## src/rtl/mtl_frame_monitor.sv

```systemverilog
`default_nettype none
// ============================================================================
//  Module   : mtl_frame_monitor
//  Brief    : Measures MTL video timing (totals, active area, pixel checksum)
//             per frame and tracks lock to a stable, expected raster.
//  Revision : 1.0 - initial release
// ============================================================================
module mtl_frame_monitor #(
    parameter int EXP_H_ACTIVE = 800,
    parameter int EXP_V_ACTIVE = 480,
    parameter int LOCK_FRAMES  = 2,
    parameter int SYNC_ACT_LOW = 1,
    parameter int TIMEOUT_W    = 22
) (
    input  logic        clk,
    input  logic        reset,
    input  logic        hs,
    input  logic        vs,
    input  logic        de,
    input  logic [7:0]  r,
    input  logic [7:0]  g,
    input  logic [7:0]  b,
    output logic [11:0] h_total,
    output logic [11:0] v_total,
    output logic [10:0] h_active,
    output logic [10:0] v_active,
    output logic [31:0] pix_sum,
    output logic [15:0] frame_count,
    output logic        frame_done,
    output logic        locked,
    output logic        err
);

    localparam logic        c_SAL    = (SYNC_ACT_LOW != 0);
    localparam logic [10:0] c_EXP_H  = 11'(EXP_H_ACTIVE);
    localparam logic [10:0] c_EXP_V  = 11'(EXP_V_ACTIVE);
    localparam logic [3:0]  c_LOCK_N = 4'(LOCK_FRAMES);

    localparam logic [1:0]  c_ST_SEARCH  = 2'd0;
    localparam logic [1:0]  c_ST_MEASURE = 2'd1;
    localparam logic [1:0]  c_ST_LOCKED  = 2'd2;

    function automatic logic [11:0] f_sat12(input logic [11:0] v);
        return (&v) ? v : v + 12'd1;
    endfunction

    function automatic logic [10:0] f_sat11(input logic [10:0] v);
        return (&v) ? v : v + 11'd1;
    endfunction

    // ------------------------------------------------------------------
    // Sync normalisation and leading-edge detection
    // ------------------------------------------------------------------
    logic w_hs_a, w_vs_a;
    logic r_hs_prev, r_vs_prev, r_armed;
    logic w_hs_edge, w_vs_edge;

    assign w_hs_a = hs ^ c_SAL;
    assign w_vs_a = vs ^ c_SAL;

    // r_armed masks the first sample after reset so a sync held asserted
    // through reset release is not mistaken for a fresh leading edge.
    assign w_hs_edge = r_armed & w_hs_a & ~r_hs_prev;
    assign w_vs_edge = r_armed & w_vs_a & ~r_vs_prev;

    // Previous-sample registers for edge detection
    always_ff @(posedge clk or posedge reset) begin
        if (reset) begin
            r_hs_prev <= 1'b0;
            r_vs_prev <= 1'b0;
            r_armed   <= 1'b0;
        end else begin
            r_hs_prev <= w_hs_a;
            r_vs_prev <= w_vs_a;
            r_armed   <= 1'b1;
        end
    end

    // ------------------------------------------------------------------
    // Per-line accumulation (clock count includes the HS edge cycle)
    // ------------------------------------------------------------------
    logic        r_line_open;
    logic [11:0] r_line_clk;
    logic [10:0] r_line_de;
    logic        w_line_close;

    assign w_line_close = w_hs_edge & r_line_open;

    // Line clock and DE counters, restarted on every HS leading edge
    always_ff @(posedge clk or posedge reset) begin
        if (reset) begin
            r_line_open <= 1'b0;
            r_line_clk  <= 12'd0;
            r_line_de   <= 11'd0;
        end else if (w_hs_edge) begin
            r_line_open <= 1'b1;
            r_line_clk  <= 12'd1;
            r_line_de   <= de ? 11'd1 : 11'd0;
        end else if (r_line_open) begin
            r_line_clk <= f_sat12(r_line_clk);
            if (de) begin
                r_line_de <= f_sat11(r_line_de);
            end
        end
    end

    // ------------------------------------------------------------------
    // Per-frame accumulation
    // ------------------------------------------------------------------
    logic [11:0] r_f_htot, r_f_vtot;
    logic [10:0] r_f_hact, r_f_vact;
    logic        r_f_have_clk, r_f_have_de, r_f_bad;
    logic [31:0] r_f_sum;

    // Frame statistics with the closing line (if any) folded in; these are
    // the values reported when a VS edge closes the frame in the same cycle.
    logic [11:0] w_cl_htot;
    logic [10:0] w_cl_hact, w_cl_vact;
    logic        w_cl_have_clk, w_cl_have_de, w_cl_bad;
    logic [31:0] w_pix;

    assign w_pix = {8'h00, r, g, b};

    // Fold a closing line into the running frame statistics
    always_comb begin
        w_cl_htot     = r_f_htot;
        w_cl_hact     = r_f_hact;
        w_cl_vact     = r_f_vact;
        w_cl_have_clk = r_f_have_clk;
        w_cl_have_de  = r_f_have_de;
        w_cl_bad      = r_f_bad;
        if (w_line_close) begin
            if (r_f_have_clk && (r_line_clk != r_f_htot)) begin
                w_cl_bad = 1'b1;
            end
            w_cl_htot     = r_line_clk;
            w_cl_have_clk = 1'b1;
            if (r_line_de != 11'd0) begin
                if (r_f_have_de && (r_line_de != r_f_hact)) begin
                    w_cl_bad = 1'b1;
                end
                w_cl_hact    = r_line_de;
                w_cl_have_de = 1'b1;
                w_cl_vact    = f_sat11(r_f_vact);
            end
        end
    end

    // Frame accumulators; a VS edge restarts them for the new frame, and an
    // HS edge in that same cycle is the first line of the new frame.
    always_ff @(posedge clk or posedge reset) begin
        if (reset) begin
            r_f_htot     <= 12'd0;
            r_f_vtot     <= 12'd0;
            r_f_hact     <= 11'd0;
            r_f_vact     <= 11'd0;
            r_f_have_clk <= 1'b0;
            r_f_have_de  <= 1'b0;
            r_f_bad      <= 1'b0;
            r_f_sum      <= 32'd0;
        end else if (w_vs_edge) begin
            r_f_htot     <= 12'd0;
            r_f_vtot     <= w_hs_edge ? 12'd1 : 12'd0;
            r_f_hact     <= 11'd0;
            r_f_vact     <= 11'd0;
            r_f_have_clk <= 1'b0;
            r_f_have_de  <= 1'b0;
            r_f_bad      <= 1'b0;
            r_f_sum      <= de ? w_pix : 32'd0;
        end else begin
            r_f_htot     <= w_cl_htot;
            r_f_hact     <= w_cl_hact;
            r_f_vact     <= w_cl_vact;
            r_f_have_clk <= w_cl_have_clk;
            r_f_have_de  <= w_cl_have_de;
            r_f_bad      <= w_cl_bad;
            if (w_hs_edge) begin
                r_f_vtot <= f_sat12(r_f_vtot);
            end
            if (de) begin
                r_f_sum <= r_f_sum + w_pix;
            end
        end
    end

    // ------------------------------------------------------------------
    // Frame qualification and lock state machine
    // ------------------------------------------------------------------
    logic [1:0]  r_state, w_state_nx;
    logic [3:0]  r_match, w_match_nx;
    logic        r_err, w_err_nx;
    logic        w_ref_load;
    logic        r_ref_valid;
    logic [11:0] r_ref_htot, r_ref_vtot;
    logic [10:0] r_ref_hact, r_ref_vact;
    logic [TIMEOUT_W-1:0] r_to;
    logic        w_to_hit;
    logic        w_good, w_same_ref, w_close;

    assign w_good = ~w_cl_bad & (w_cl_hact == c_EXP_H) & (w_cl_vact == c_EXP_V);
    assign w_same_ref = r_ref_valid &
                        (w_cl_htot == r_ref_htot) & (r_f_vtot == r_ref_vtot) &
                        (w_cl_hact == r_ref_hact) & (w_cl_vact == r_ref_vact);
    assign w_close  = w_vs_edge & (r_state != c_ST_SEARCH);
    assign w_to_hit = &r_to;

    // Next-state, match counter and error flag decisions
    always_comb begin
        w_state_nx = r_state;
        w_match_nx = r_match;
        w_err_nx   = r_err;
        w_ref_load = 1'b0;
        case (r_state)
            c_ST_SEARCH: begin
                w_match_nx = 4'd0;
                if (w_vs_edge) begin
                    w_state_nx = c_ST_MEASURE;
                end
            end
            c_ST_MEASURE: begin
                if (w_vs_edge) begin
                    if (w_good) begin
                        w_ref_load = 1'b1;
                        if (w_same_ref) begin
                            w_match_nx = (&r_match) ? r_match : r_match + 4'd1;
                        end else begin
                            w_match_nx = 4'd1;
                        end
                        if (w_match_nx >= c_LOCK_N) begin
                            w_state_nx = c_ST_LOCKED;
                        end
                    end else begin
                        w_match_nx = 4'd0;
                    end
                end else if (w_to_hit) begin
                    w_state_nx = c_ST_SEARCH;
                    w_match_nx = 4'd0;
                end
            end
            c_ST_LOCKED: begin
                if (w_vs_edge) begin
                    // The reference stays frozen at the locking frame.
                    if (!w_good || !w_same_ref) begin
                        w_err_nx   = 1'b1;
                        w_state_nx = c_ST_MEASURE;
                        w_match_nx = 4'd0;
                    end
                end else if (w_to_hit) begin
                    w_err_nx   = 1'b1;
                    w_state_nx = c_ST_SEARCH;
                    w_match_nx = 4'd0;
                end
            end
            default: begin
                w_state_nx = c_ST_SEARCH;
                w_match_nx = 4'd0;
            end
        endcase
    end

    // State, match counter, sticky error and lock reference registers
    always_ff @(posedge clk or posedge reset) begin
        if (reset) begin
            r_state     <= c_ST_SEARCH;
            r_match     <= 4'd0;
            r_err       <= 1'b0;
            r_ref_valid <= 1'b0;
            r_ref_htot  <= 12'd0;
            r_ref_vtot  <= 12'd0;
            r_ref_hact  <= 11'd0;
            r_ref_vact  <= 11'd0;
        end else begin
            r_state <= w_state_nx;
            r_match <= w_match_nx;
            r_err   <= w_err_nx;
            if (w_ref_load) begin
                r_ref_valid <= 1'b1;
                r_ref_htot  <= w_cl_htot;
                r_ref_vtot  <= r_f_vtot;
                r_ref_hact  <= w_cl_hact;
                r_ref_vact  <= w_cl_vact;
            end
        end
    end

    // Watchdog counting clocks since the last VS edge while measuring/locked
    always_ff @(posedge clk or posedge reset) begin
        if (reset) begin
            r_to <= '0;
        end else if ((r_state == c_ST_SEARCH) || w_vs_edge || w_to_hit) begin
            r_to <= '0;
        end else begin
            r_to <= r_to + 1'b1;
        end
    end

    // ------------------------------------------------------------------
    // Reported results of the last completed frame
    // ------------------------------------------------------------------
    logic [11:0] r_h_total, r_v_total;
    logic [10:0] r_h_active, r_v_active;
    logic [31:0] r_pix_sum;
    logic [15:0] r_frame_count;
    logic        r_frame_done;

    // Latch results and pulse frame_done when a measured frame closes
    always_ff @(posedge clk or posedge reset) begin
        if (reset) begin
            r_h_total     <= 12'd0;
            r_v_total     <= 12'd0;
            r_h_active    <= 11'd0;
            r_v_active    <= 11'd0;
            r_pix_sum     <= 32'd0;
            r_frame_count <= 16'd0;
            r_frame_done  <= 1'b0;
        end else begin
            r_frame_done <= w_close;
            if (w_close) begin
                r_h_total     <= w_cl_htot;
                r_v_total     <= r_f_vtot;
                r_h_active    <= w_cl_hact;
                r_v_active    <= w_cl_vact;
                r_pix_sum     <= r_f_sum;
                r_frame_count <= r_frame_count + 16'd1;
            end
        end
    end

    assign h_total     = r_h_total;
    assign v_total     = r_v_total;
    assign h_active    = r_h_active;
    assign v_active    = r_v_active;
    assign pix_sum     = r_pix_sum;
    assign frame_count = r_frame_count;
    assign frame_done  = r_frame_done;
    assign locked      = (r_state == c_ST_LOCKED);
    assign err         = r_err;

endmodule
`default_nettype wire

```

## config.mk

```make
export PLATFORM = ihp-sg13g2
export DESIGN_NAME = mtl_frame_monitor
export DESIGN_NICKNAME = d
export VERILOG_FILES = /design/src/rtl/mtl_frame_monitor.sv
export SDC_FILE = /design/constraint.sdc
export NUM_CORES = 1
export LEC_CHECK = 0
export ABC_AREA = 1
export BUFFER_PORTS_ARGS = -buffer_cell sg13g2_buf_2
export CORE_UTILIZATION = 49
export DETAILED_ROUTE_END_ITERATION = 12
export GPL_ROUTABILITY_DRIVEN = 0
export PLACE_DENSITY_LB_ADDON = 0.05
export SETUP_SLACK_MARGIN = 0.05
export SYNTH_ARGS = -nofsm -noshare
export SYNTH_HDL_FRONTEND = slang
export SYNTH_SLANG_ARGS = --single-unit
```

## constraint.sdc

```tcl
create_clock -name clk -period 10 [get_ports clk]
set_input_delay 1.5 -clock clk [delete_from_list [all_inputs] [get_ports clk]]
set_output_delay 1.5 -clock clk [all_outputs]
set_load 0.01 [all_outputs]
```

# Word level (Yosys, flattened, before mapping)
# Index checks and enable logic that the tools add are counted.
# classes
n_reduce_logical	29
n_lt_le_gt_ge	1
mux	60
n_eq_ne	18
n_addsub	8
bitwise_logic	17
# ops
operator	count
2-to-1 mux 11 bit	11
2-to-1 mux 12 bit	8
2-to-1 mux 32 bit	2
2-to-1 mux 4 bit	10
adder 32 x 24 -> 32 bit	1
adder 12 x 1 -> 12 bit, second input constant	2
equality test 12 bit	2
2-to-1 mux 24 bit	1
AND reduction 12 bit	2
adder 11 x 1 -> 11 bit, second input constant	2
adder 22 x 1 -> 22 bit, second input constant	1
equality test 11 bit	2
2-to-1 mux 22 bit	1
AND reduction 11 bit	2
AND reduction 22 bit	1
2-to-1 mux 1 bit	18
adder 16 x 1 -> 16 bit, second input constant	1
nonzero test 2 bit	8
2-to-1 mux 2 bit	7
bitwise AND 1 bit	12
!= test 12 bit	1
equality test 11 x 10 -> 1 bit, second input constant	1
equality test 11 x 9 -> 1 bit, second input constant	1
!= test 11 bit	1
other kinds (19)	35
# totals
reg_bits	279
output_inout_bits	97
elab_cells	163

# Longest topological paths before layout
# Gate-level depths: netlist of the first run.
# logic_depth
ltp_word	19
depth_mapped	45
mapped_depth_nobuf	45

# Worst setup path before layout of the first run
# No wires, ideal clock.
# synth_timing
path_kind	input -> register
from	in hs
to	reg r_state[1]
cell_stages	24
t_arrival_ns	3.464
setup_time_ns	0.122
setup_slack_ns	6.414
path_cell_list	nor3_2 nand2_1 buf_4 inv_4 nand2_2 nor2_2 and3_2 nand2_2 nor2_2 nand2_2 nor2_2 inv_1 nand2_1 xnor2_1 nand2b_1 nor4_1 and2_1 inv_2 nor3_2 nand2_2 o21ai_1 nor2b_1 o21ai_1 nand2_1
# synth_via
elab_chain_len	17
word_cells_on_any_way	32
# synth_lines
element	line_no	text
start, declared	17	input logic hs,
NOT 1 bit (no source line) *	-	
bitwise AND 1 bit * (2 in a row)	63	assign w_hs_edge = r_armed & w_hs_a & ~r_hs_prev;
bitwise AND 1 bit *	87	assign w_line_close = w_hs_edge & r_line_open;
2-to-1 mux 12 bit	132	if (w_line_close) begin
equality test 12 bit	202	(w_cl_htot == r_ref_htot) & (r_f_vtot == r_ref_vtot) &
bitwise AND 1 bit	201	assign w_same_ref = r_ref_valid &
bitwise AND 1 bit (2 in a row)	202	
bitwise AND 1 bit	203	(w_cl_hact == r_ref_hact) & (w_cl_vact == r_ref_vact);
2-to-1 mux 4 bit	224	if (w_same_ref) begin
2-to-1 mux 4 bit	222	if (w_good) begin
2-to-1 mux 4 bit	221	if (w_vs_edge) begin
2-to-1 mux 4 bit	213	case (r_state)
greater-or-equal comparator 4 x 2 -> 1 bit	229	if (w_match_nx >= c_LOCK_N) begin
!= test 3 bit (no source line)	-	
AND reduction 4 bit (no source line) *	-	
end signal, assigned	264	r_state <= c_ST_SEARCH;
end signal, assigned	273	r_state <= w_state_nx;
end, declared	189	logic [1:0] r_state, w_state_nx;
# Mark *: on every way between the ends. The rest lies on a longest branch, timed or not. The select of a mux whose other input is x is not followed.
# A chain may end at the register's enable or synchronous reset.

# Worst setup path after layout of the first run
# Ends and elaborated chain as after synthesis.

==> results.md, run 1 <==
* First-pass iteration count of the detailed router at 5
* Slew @ Worst Pin at roughly 740 ps
* Die H at ~260 um
* Flops & latches, synth at 279
* # rows at 59
* Crit share post-route at 42.22%
* Setup TNS at 0 ps
* DR WL/cell at about 25 um
* DRT Wirelength at 46.58 mm
* Most common cell after layout, fill and taps aside: dfrbpq_1
* Startpoint types: input port
* Library cells used by synthesis at 35
* Crit-path max FO at 8
* Post-route cell area at 28680 um2
* Area occupied by multi-input gates at 9640 um2
* Starting Density at 49.97%
* I/O Buffers at 125
* Max_cap viols at 0
* Later-pin clock latency in the skew report at 300 ps
* F_max at 236.9 MHz
* FILL cells at 2788
* H-tree depth at 3
* RSZ-0062 raised after global routing: false
* Area Overhead vs Synth at 13.82%
* Max-fanout violation count at 0
* Chip width at 261.8 um
* Synth Cell Area at 25190 um2
* Metal4 wire length at roughly 600 um
* GRT overflow at 0
* Slew margin rel. at 70.68%
* First-pass GRT wire length at 74.45 mm
* Crit path DAT at about 4400 ps
* Dpl cell area at between 20000 and 30000 um2
* Initial antenna violation count at 0
* Initial DRC count at 537
* Slowest cell on the critical path: nand2_1
* Diode count at 0
* Commonest non-fill, non-tap cells in the layout: dfrbpq_1 (279), nor2_1 (250), inv_1 (221), nand2_1 (217), a21oi_1 (141)
* Critical path class: in2reg
* Vias/cell at 5.877
* Peak supply drop at between 0.002 and 0.003 V
* Hold Vio Cnt, Final at 0
* DR DRC count at 0
* Ports at 126
* Antenna Nets Post-Route at 0
* Number of buffers on the longest clock path at 3
* Pins Over Slew Limit at 0
* Synth Net Count at ~1700
* Power Total at 3517 uW
* Placed Instances at about 1800
* Core Footprint at 50420 um2
* Vias in the first global route at between 10000 and 15000
* TAP cells at 0
* Place WS at approximately 5500 ps
* Nets@finish at roughly 1900
* WP data required at 10180 ps
* Largest area contributor in the netlist: dfrbpq_1
* Area share of the largest cell type after synthesis at 54.25%
* Clock slew at reported path FFs at 30 ps
* Clock Sinks at 279
* Total track usage at 8.949%
* DRT Metal2 WL at 25.11 mm
* Power per cell area at 122.6 nW/um2
* Register area share after synthesis at 54.25%
* Fin crit period at 4222 ps
* Root Buffer: buf_8
* CP peak stage delay at around 200 ps
* Num CTS Buffers at 44
* Final Skew at between 7 and 8 ps
* Synth warn at 1
* Crit. End Element: flop
* Fin worst setup slack at 5778 ps
* Post-CTS Setup Inserts at 0
* TritonCTS clock tree: built
* Setup violators final at 0
* Mapped Cells at 1672
* Pleak at 1.514 uW
* Detailed Place HPWL at ~37 mm
* Metal3 wire length at approximately 21 mm
* Worst hold path class: reg2reg
* Mean Syn Cell Area at 15.07 um2
* Share of cells above drive strength 1 at approximately 12%
* Post-Layout Cell Count at around 1900
* Vias at 11120
* Hold_buf cts at 0
* Register Area at about 14000 um2
* Synth top area cells: dfrbpq_1 (54%), nor2_1 (7.2%), nand2_1 (6.3%)
* Die area at 68520 um2
* # resized after CTS at 0
* Largest net degree at the start of global routing at 9
* Outcome: complete, no violations
==> critical path, delay by kind of cell <==
kind	cells	cell delay, ps
AOI/OAI and AO/OA	2	120
and+or+nand+nor	19	2200
buffers and inverters	6	580
==> kinds of logic after synthesis <==
logic type      after synthesis  share of synthesized area [%]
flops                       279                          54.25
simple gates                726                          23.56
xor+xnor                     65                          3.745
other cells                   1                        0.02881
mux                           5                         0.3601
compound gates              284                          10.60
buf+inv                     312                          7.461
==> metrics by stage <==
| stage | hold WS, ps | util, % |
|---|---|---|
| after detailed placement | 264.3 | 52.84 |
| final | 274.8 | 56.88 |
| after global placement | 262.3 | 52.84 |
| after floorplan | 246.3 | - |
| after global routing | 290.4 | 56.88 |
| after CTS | 272.8 | 56.88 |
==> synthesized netlist by cell type <==
master,number
nand3_1,43
nor3_2,2
nand2_2,22
a221oi_1,4
nor4_1,18
xnor2_1,33
buf_4,1
and3_1,4
nor2_1,250
and3_2,1
tiehi,1
xor2_1,32
a21oi_2,1
nand2_1,217
and2_1,5
a21o_1,8
inv_2,23
a21oi_1,141
nor2_2,4
nor3_1,69
inv_4,1
o21ai_1,109
buf_2,2
a22oi_1,21
or2_1,3
nor2b_1,35
nand2b_1,20
dfrbpq_1,279
nor4_2,1
nand4_1,26
mux2_1,5
and4_1,1
buf_1,65
inv_1,220
nand3b_1,5
==> state kept, by name (all words and copies together), names as in the netlist, 16 cells and up <==
register     count
r_f_sum         32
pix_sum         32
r_to            22
frame_count     16
==> where the power goes <==
group          switching, uW  internal, uW  total, uW
registers               98.9          1840       1930
logic                    352           254        606
clock network            329           645        976
==> area by class of cell <==
class                      count  share of cell area [%]
sequential                   279                   47.66
multi-input combinational   1080                   33.62
clock buffer                  49                   7.067
timing repair buffer         238                   6.814
inverter                     244                   4.796
tie                            1                 0.02531
clock inverter                 1                 0.01898
==> final timing paths <==
check                             startpoint                     end  slack, ps  cells after the start
max                                       hs  r_state[1]$_DFFE_PP0P_       5780                     27
min                        r_to[0]$_DFF_PP0_       r_to[0]$_DFF_PP0_        270                      1
max reg2reg                r_armed$_DFF_PP0_  r_state[1]$_DFFE_PP0P_       6850                     27
min reg2reg                r_to[0]$_DFF_PP0_       r_to[0]$_DFF_PP0_        270                      1
max in group asynchronous              reset  h_total[1]$_DFFE_PP0P_       6900                      9
min in group asynchronous              reset       r_to[1]$_DFF_PP0_       1520                      2
==> per-layer routing <==
layer	track usage (%)	share of wire, %	vias up
Metal2	21.88	54	4992
Metal4	0.02517	1.3	0
Metal1	-	-	6007
Metal3	14.60	45	121
Metal5	0	0	-
Note: power is estimated with default switching activity, not from simulation.
==> inputs of run 2 (changes only) <==
==> constraint.sdc (replaced) <==
create_clock -name clk -period 3.6 [get_ports clk]
set_input_delay 0.54 -clock clk [delete_from_list [all_inputs] [get_ports clk]]
set_output_delay 0.54 -clock clk [all_outputs]
set_load 0.01 [all_outputs]
==> results.md, run 2 (synthesis gave the netlist of run 1 again) <==
* Startpoint types: input port
* Setup violators final at 0
* Later-pin clock latency in the skew report at 310 ps
* Pleak at 1.508 uW
* Cell class contributing the biggest share of worst-path delay: simple AND/OR/NAND/NOR gates
* Die area at roughly 69000 um2
* DRT Wirelength at 47.33 mm
* P_int at about 7600 uW
* Die H at 261.8 um
* Root Buffer: buf_8
* Placed Instances at 1853
* Clk pwr share at between 20% and 30%
* Diode count at 0
* Vias in the first global route at 11780
* First-pass GRT wire length at 75.56 mm
* Max-fanout violation count at 0
* Slew margin rel. at 85.16%
* I/O Buffers at approximately 130
* Core Util, Final at 57.05%
* Clock slew at reported path FFs at 30 ps
* Fin crit period at around 3000 ps
* Chip width at 261.8 um
* Peak supply drop at 0.006085 V
* Hold path start: r_to[0]$_DFF_PP0_
* F_max at 333.8 MHz
* Net switching power at 2176 uW
* Critical path cell sequence: buf_2, nor3_2, nand2_1, buf_1, buf_2, buf_1, o21ai_1, xor2_1, nand2_1, nor4_1, nand3_1, nor3_1, nand3_1, nor4_1, and2_1, inv_2, nor3_2, nand2_2, o21ai_1, nor2b_1, o21ai_1, nand2_1
* Worst hold path class: reg2reg
* Hold_buf cts at 0
* TAP cells at 0
* Final Skew at between 6 and 7 ps
* # rows at 59
* Max_cap viols at 0
* Share of cells above drive strength 1 at 12.24%
* Net Sw Frac at 22.26%
* Post-Layout Cell Count at 1903
* Initial DRC count at 576
* Number of buffers on the longest clock path at 3
* Starting Density at around 50%
* Worst path bufs/invs at 5
* DR WL/cell at roughly 25 um
* # resized after CTS at 0
* Total track usage at 9.083%
* Crit path DAT at roughly 3200 ps
* Antenna Nets Post-Route at 0
* R2R Path Start: r_line_open$_DFFE_PP0P_
* Hold Vio Cnt, Final at 0
* Nets@finish at 1928
* Power per cell area at 340.0 nW/um2
* Core Footprint at 50420 um2
* Pins Over Slew Limit at 0
* Crit-path max FO at 8
* Post-CTS Setup Inserts at 0
* TritonCTS clock tree: built
* Vias/cell at 5.942
* First-pass iteration count of the detailed router at 4
* Part of the power in combinational logic at 17.2%
* DR DRC count at 0
* Crit. End Element: flop
* Setup TNS at 0 ps
* Vias at 11310
* Sequential power share at 55.0%
* Slew @ Worst Pin at 372.1 ps
* Critical path class: in2reg
* Power Total at 9779 uW
* Clock Sinks at 279
* WP data required at 3790 ps
* Setup crit start: hs
* Commonest non-fill, non-tap cells in the layout: dfrbpq_1 (279), nor2_1 (250), inv_1 (220), nand2_1 (217), a21oi_1 (141)
* H-tree depth at 3
* GRT overflow at 0
* Detailed Place HPWL at around 37 mm
* Initial antenna violation count at 0
* Largest net degree at the start of global routing at 9
* CP peak stage delay at 220 ps
* Outcome: complete, no violations
* Area Overhead vs Synth at 14.17%
* Crit share post-route at 83.21%
* RSZ-0062 raised after global routing: false
* Most common cell after layout, fill and taps aside: dfrbpq_1
* Num CTS Buffers at between 40 and 50
* Slowest cell on the critical path: o21ai_1
* Ports at 126
[run 2: cell types whose count changed in the layout (fill, tap and decap cells not counted)]
| cell | change |
|---|---|
| inv_1 | -1 |
| inv_2 | +1 |
| buf_1 | +8 |
| buf_2 | +3 |
[run 2: final cells by class]
cell class | instances | area (um2)
fillers | 2781 | 21660
flip-flops and latches | 279 | 13670
multi-input cells | 1080 | 9640
repair buffers | 249 | 2039
clock buffers | 49 | 2027
inverters | 244 | 1377
tie cells | 1 | 7.258
clock inverters | 1 | 5.443
[run 2: worst paths after layout]
check                                         end  slack (ps)  depth (start not counted)
setup / recovery           r_state[1]$_DFFE_PP0P_         600                         22
hold / removal                  r_to[0]$_DFF_PP0_         270                          1
setup reg to reg           r_state[1]$_DFFE_PP0P_         700                         20
hold reg to reg                 r_to[0]$_DFF_PP0_         270                          1
max in group asynchronous   r_f_hact[8]$_DFF_PP0_        2090                          6
min in group asynchronous      r_to[16]$_DFF_PP0_         510                          2
[run 2: routing by layer]
| layer | up-vias | routed length [um] | GRT usage [%] |
|---|---|---|---|
| Metal1 | 6037 | - | - |
| Metal2 | 5115 | 25040 | 22.01 |
| Metal3 | 156 | 21480 | 14.99 |
| Metal4 | 0 | 799 | 0 |
| Metal5 | - | 0 | 0 |
[run 2: metrics by stage]
step | cell area, um2 | hold slack [ps] | worst slack (ps)
after global routing | 28760 | 284.7 | 350.3
after global placement | 26730 | 259.3 | 338.6
final | 28760 | 267.2 | 604.4
after floorplan | 25200 | 246.3 | 471.5
after detailed placement | 26730 | 259.6 | 301.1
after CTS | 28760 | 270.2 | 642.3
[run 2: power groups by stage]
stage               Clock (uW)  Combinational (uW)  Sequential, uW
floorplan                    0                 971            5460
global route              2870                1910            5440
detailed placement           0                1700            5410
finish                    2720                1680            5380
global placement             0                1680            5410
CTS                       2750                1710            5380
==> inputs of run 3 (changes only) <==
==> constraint.sdc (replaced) <==
create_clock -name clk -period 2.9 [get_ports clk]
set_input_delay 0.435 -clock clk [delete_from_list [all_inputs] [get_ports clk]]
set_output_delay 0.435 -clock clk [all_outputs]
set_load 0.01 [all_outputs]
==> results.md, run 3 (synthesis gave the netlist of run 1 again) <==
* Outcome: complete, no violations
* Die area at about 69000 um2
* DRT Wirelength at around 47 mm
* Root Buffer: buf_8
* Area Overhead vs Synth at 16.27%
* Die H at 261.8 um
* Starting Density at 49.97%
* Total track usage at 9.098%
* Chip width at 261.8 um
* F_max at between 300 and 400 MHz
* Max_cap viols at 0
* Crit-path max FO at 8
* Clock Sinks at 279
* Initial DRC count at between 500 and 600
* Crit share post-route at between 80% and 90%
* TritonCTS clock tree: built
* Vias in the first global route at roughly 12000
* Setup TNS at 0 ps
* Number of buffers on the longest clock path at 3
* WP data required at 3070 ps
* Hold Vio Cnt, Final at 0
* GRT overflow at 0
* TAP cells at 0
* Commonest non-fill, non-tap cells in the layout: dfrbpq_1 (277), nor2_1 (250), inv_1 (219), nand2_1 (214), buf_1 (158)
* DR WL/cell at 24.27 um
* I/O Buffers at 125
* Pins Over Slew Limit at 0
* Antenna Nets Post-Route at 0
* Later-pin clock latency in the skew report at 310 ps
* Power Total at 12190 uW
* Power per cell area at approximately 420 nW/um2
* Detailed Place HPWL at 37.47 mm
* Setup violators final at 0
* Slew @ Worst Pin at 259.7 ps
* Fin crit period at about 2600 ps
* Final Skew at approximately 11 ps
* Clock slew at reported path FFs at approximately 30 ps
* Vias at around 11000
* Critical path class: in2reg
* RSZ-0062 raised after global routing: false
* Share of cells above drive strength 1 at 13.09%
* # rows at just under 60
* Most common cell after layout, fill and taps aside: dfrbpq_1
* Ports at 126
* Hold-critical path depth at 2
* Num CTS Buffers at 44
* Worst hold margin at between 200 and 250 ps
* Slew margin rel. at 89.64%
* Max-fanout violation count at 0
* First-pass GRT wire length at between 70 and 80 mm
* Vias/cell at 5.866
* Crit. End Element: flop
* Nets@finish at ~2000
* DR DRC count at 0
* Crit path DAT at 2760 ps
* Diode count at 0
* First-pass iteration count of the detailed router at 4
* Pleak at 1.484 uW
* Core Footprint at between 50000 and 60000 um2
* Largest net degree at the start of global routing at 9
* Startpoint types: input port
* Peak supply drop at between 0.01 and 0.015 V
* Worst hold path class: in2reg
* R2R cell count at 22
* Initial antenna violation count at 0
* H-tree depth at 3
-- run 3: power by group --
| part | total, uW | internal (uW) | switching [uW] |
|---|---|---|---|
| clock network | 3350 | 2220 | 1130 |
| registers | 6680 | 6330 | 350 |
| logic | 2160 | 936 | 1220 |
| total | 12200 | 9490 | 2700 |
-- run 3: path summary, 6_finish.rpt --
kind / from / to / slack [ps]
worst min-delay path: vs / r_vs_prev$_DFF_PP0_ / 240
worst max register to register: r_armed$_DFF_PP0_ / r_match[2]$_DFFE_PP0P_ / 310
max in group asynchronous: reset / pix_sum[8]$_DFFE_PP0P_ / 1700
worst max-delay path: hs / r_match[2]$_DFFE_PP0P_ / 310
worst min register to register: r_to[0]$_DFF_PP0_ / r_to[0]$_DFF_PP0_ / 260
min in group asynchronous: reset / r_ref_hact[10]$_DFFE_PP0P_ / 550
-- run 3: per-stage QoR --
stage                     setup WS [ps]  cell area, um2  util (%)  instances
after floorplan                   378.8           25200         -       1672
after global placement            25.29           27100     53.76       1896
after detailed placement         -19.09           27100     53.76       1896
after CTS                         170.1           29140     57.79       1946
after global routing              28.69           29290     58.10       1955
final                             306.3           29290     58.10       1955
-- run 3: routing by layer --
layer   track usage (%)  wire, um
Metal2            21.75     24840
Metal3            15.20     21810
Metal4          0.05663       792
Metal5                0         0
-- run 3: cell type report --
type,instances,area (um2)
fill,2744,21130
sequential,279,13670
multi-input combinational,1080,9673
timing repair buffer,301,2527
clock buffer,49,2027
inverter,244,1383
tie,1,7.258
clock inverter,1,5.443
-- run 3: what timing repair did --
item	CTS	global route
setup endpoints to repair	0	28
hold endpoints to repair	0	0
resized for setup	0	19
setup buffers	0	9
hold buffers	0	0
-- run 3: critical path, stage by stage --
cell      delay (ps)
buf_2             70
nor3_2           130
nand2_1          100
buf_8            100
inv_4             40
nand2_2           90
nor2_2           110
and3_2           180
nand2_2           80
nor2_2            90
nand2_2           80
nor2_2           160
nor2_1           130
xnor2_1          140
nand2b_1          80
nor4_1           160
and2_1           160
inv_2             50
nor3_2           100
nand2_2           60
buf_1            120
o21ai_1          110
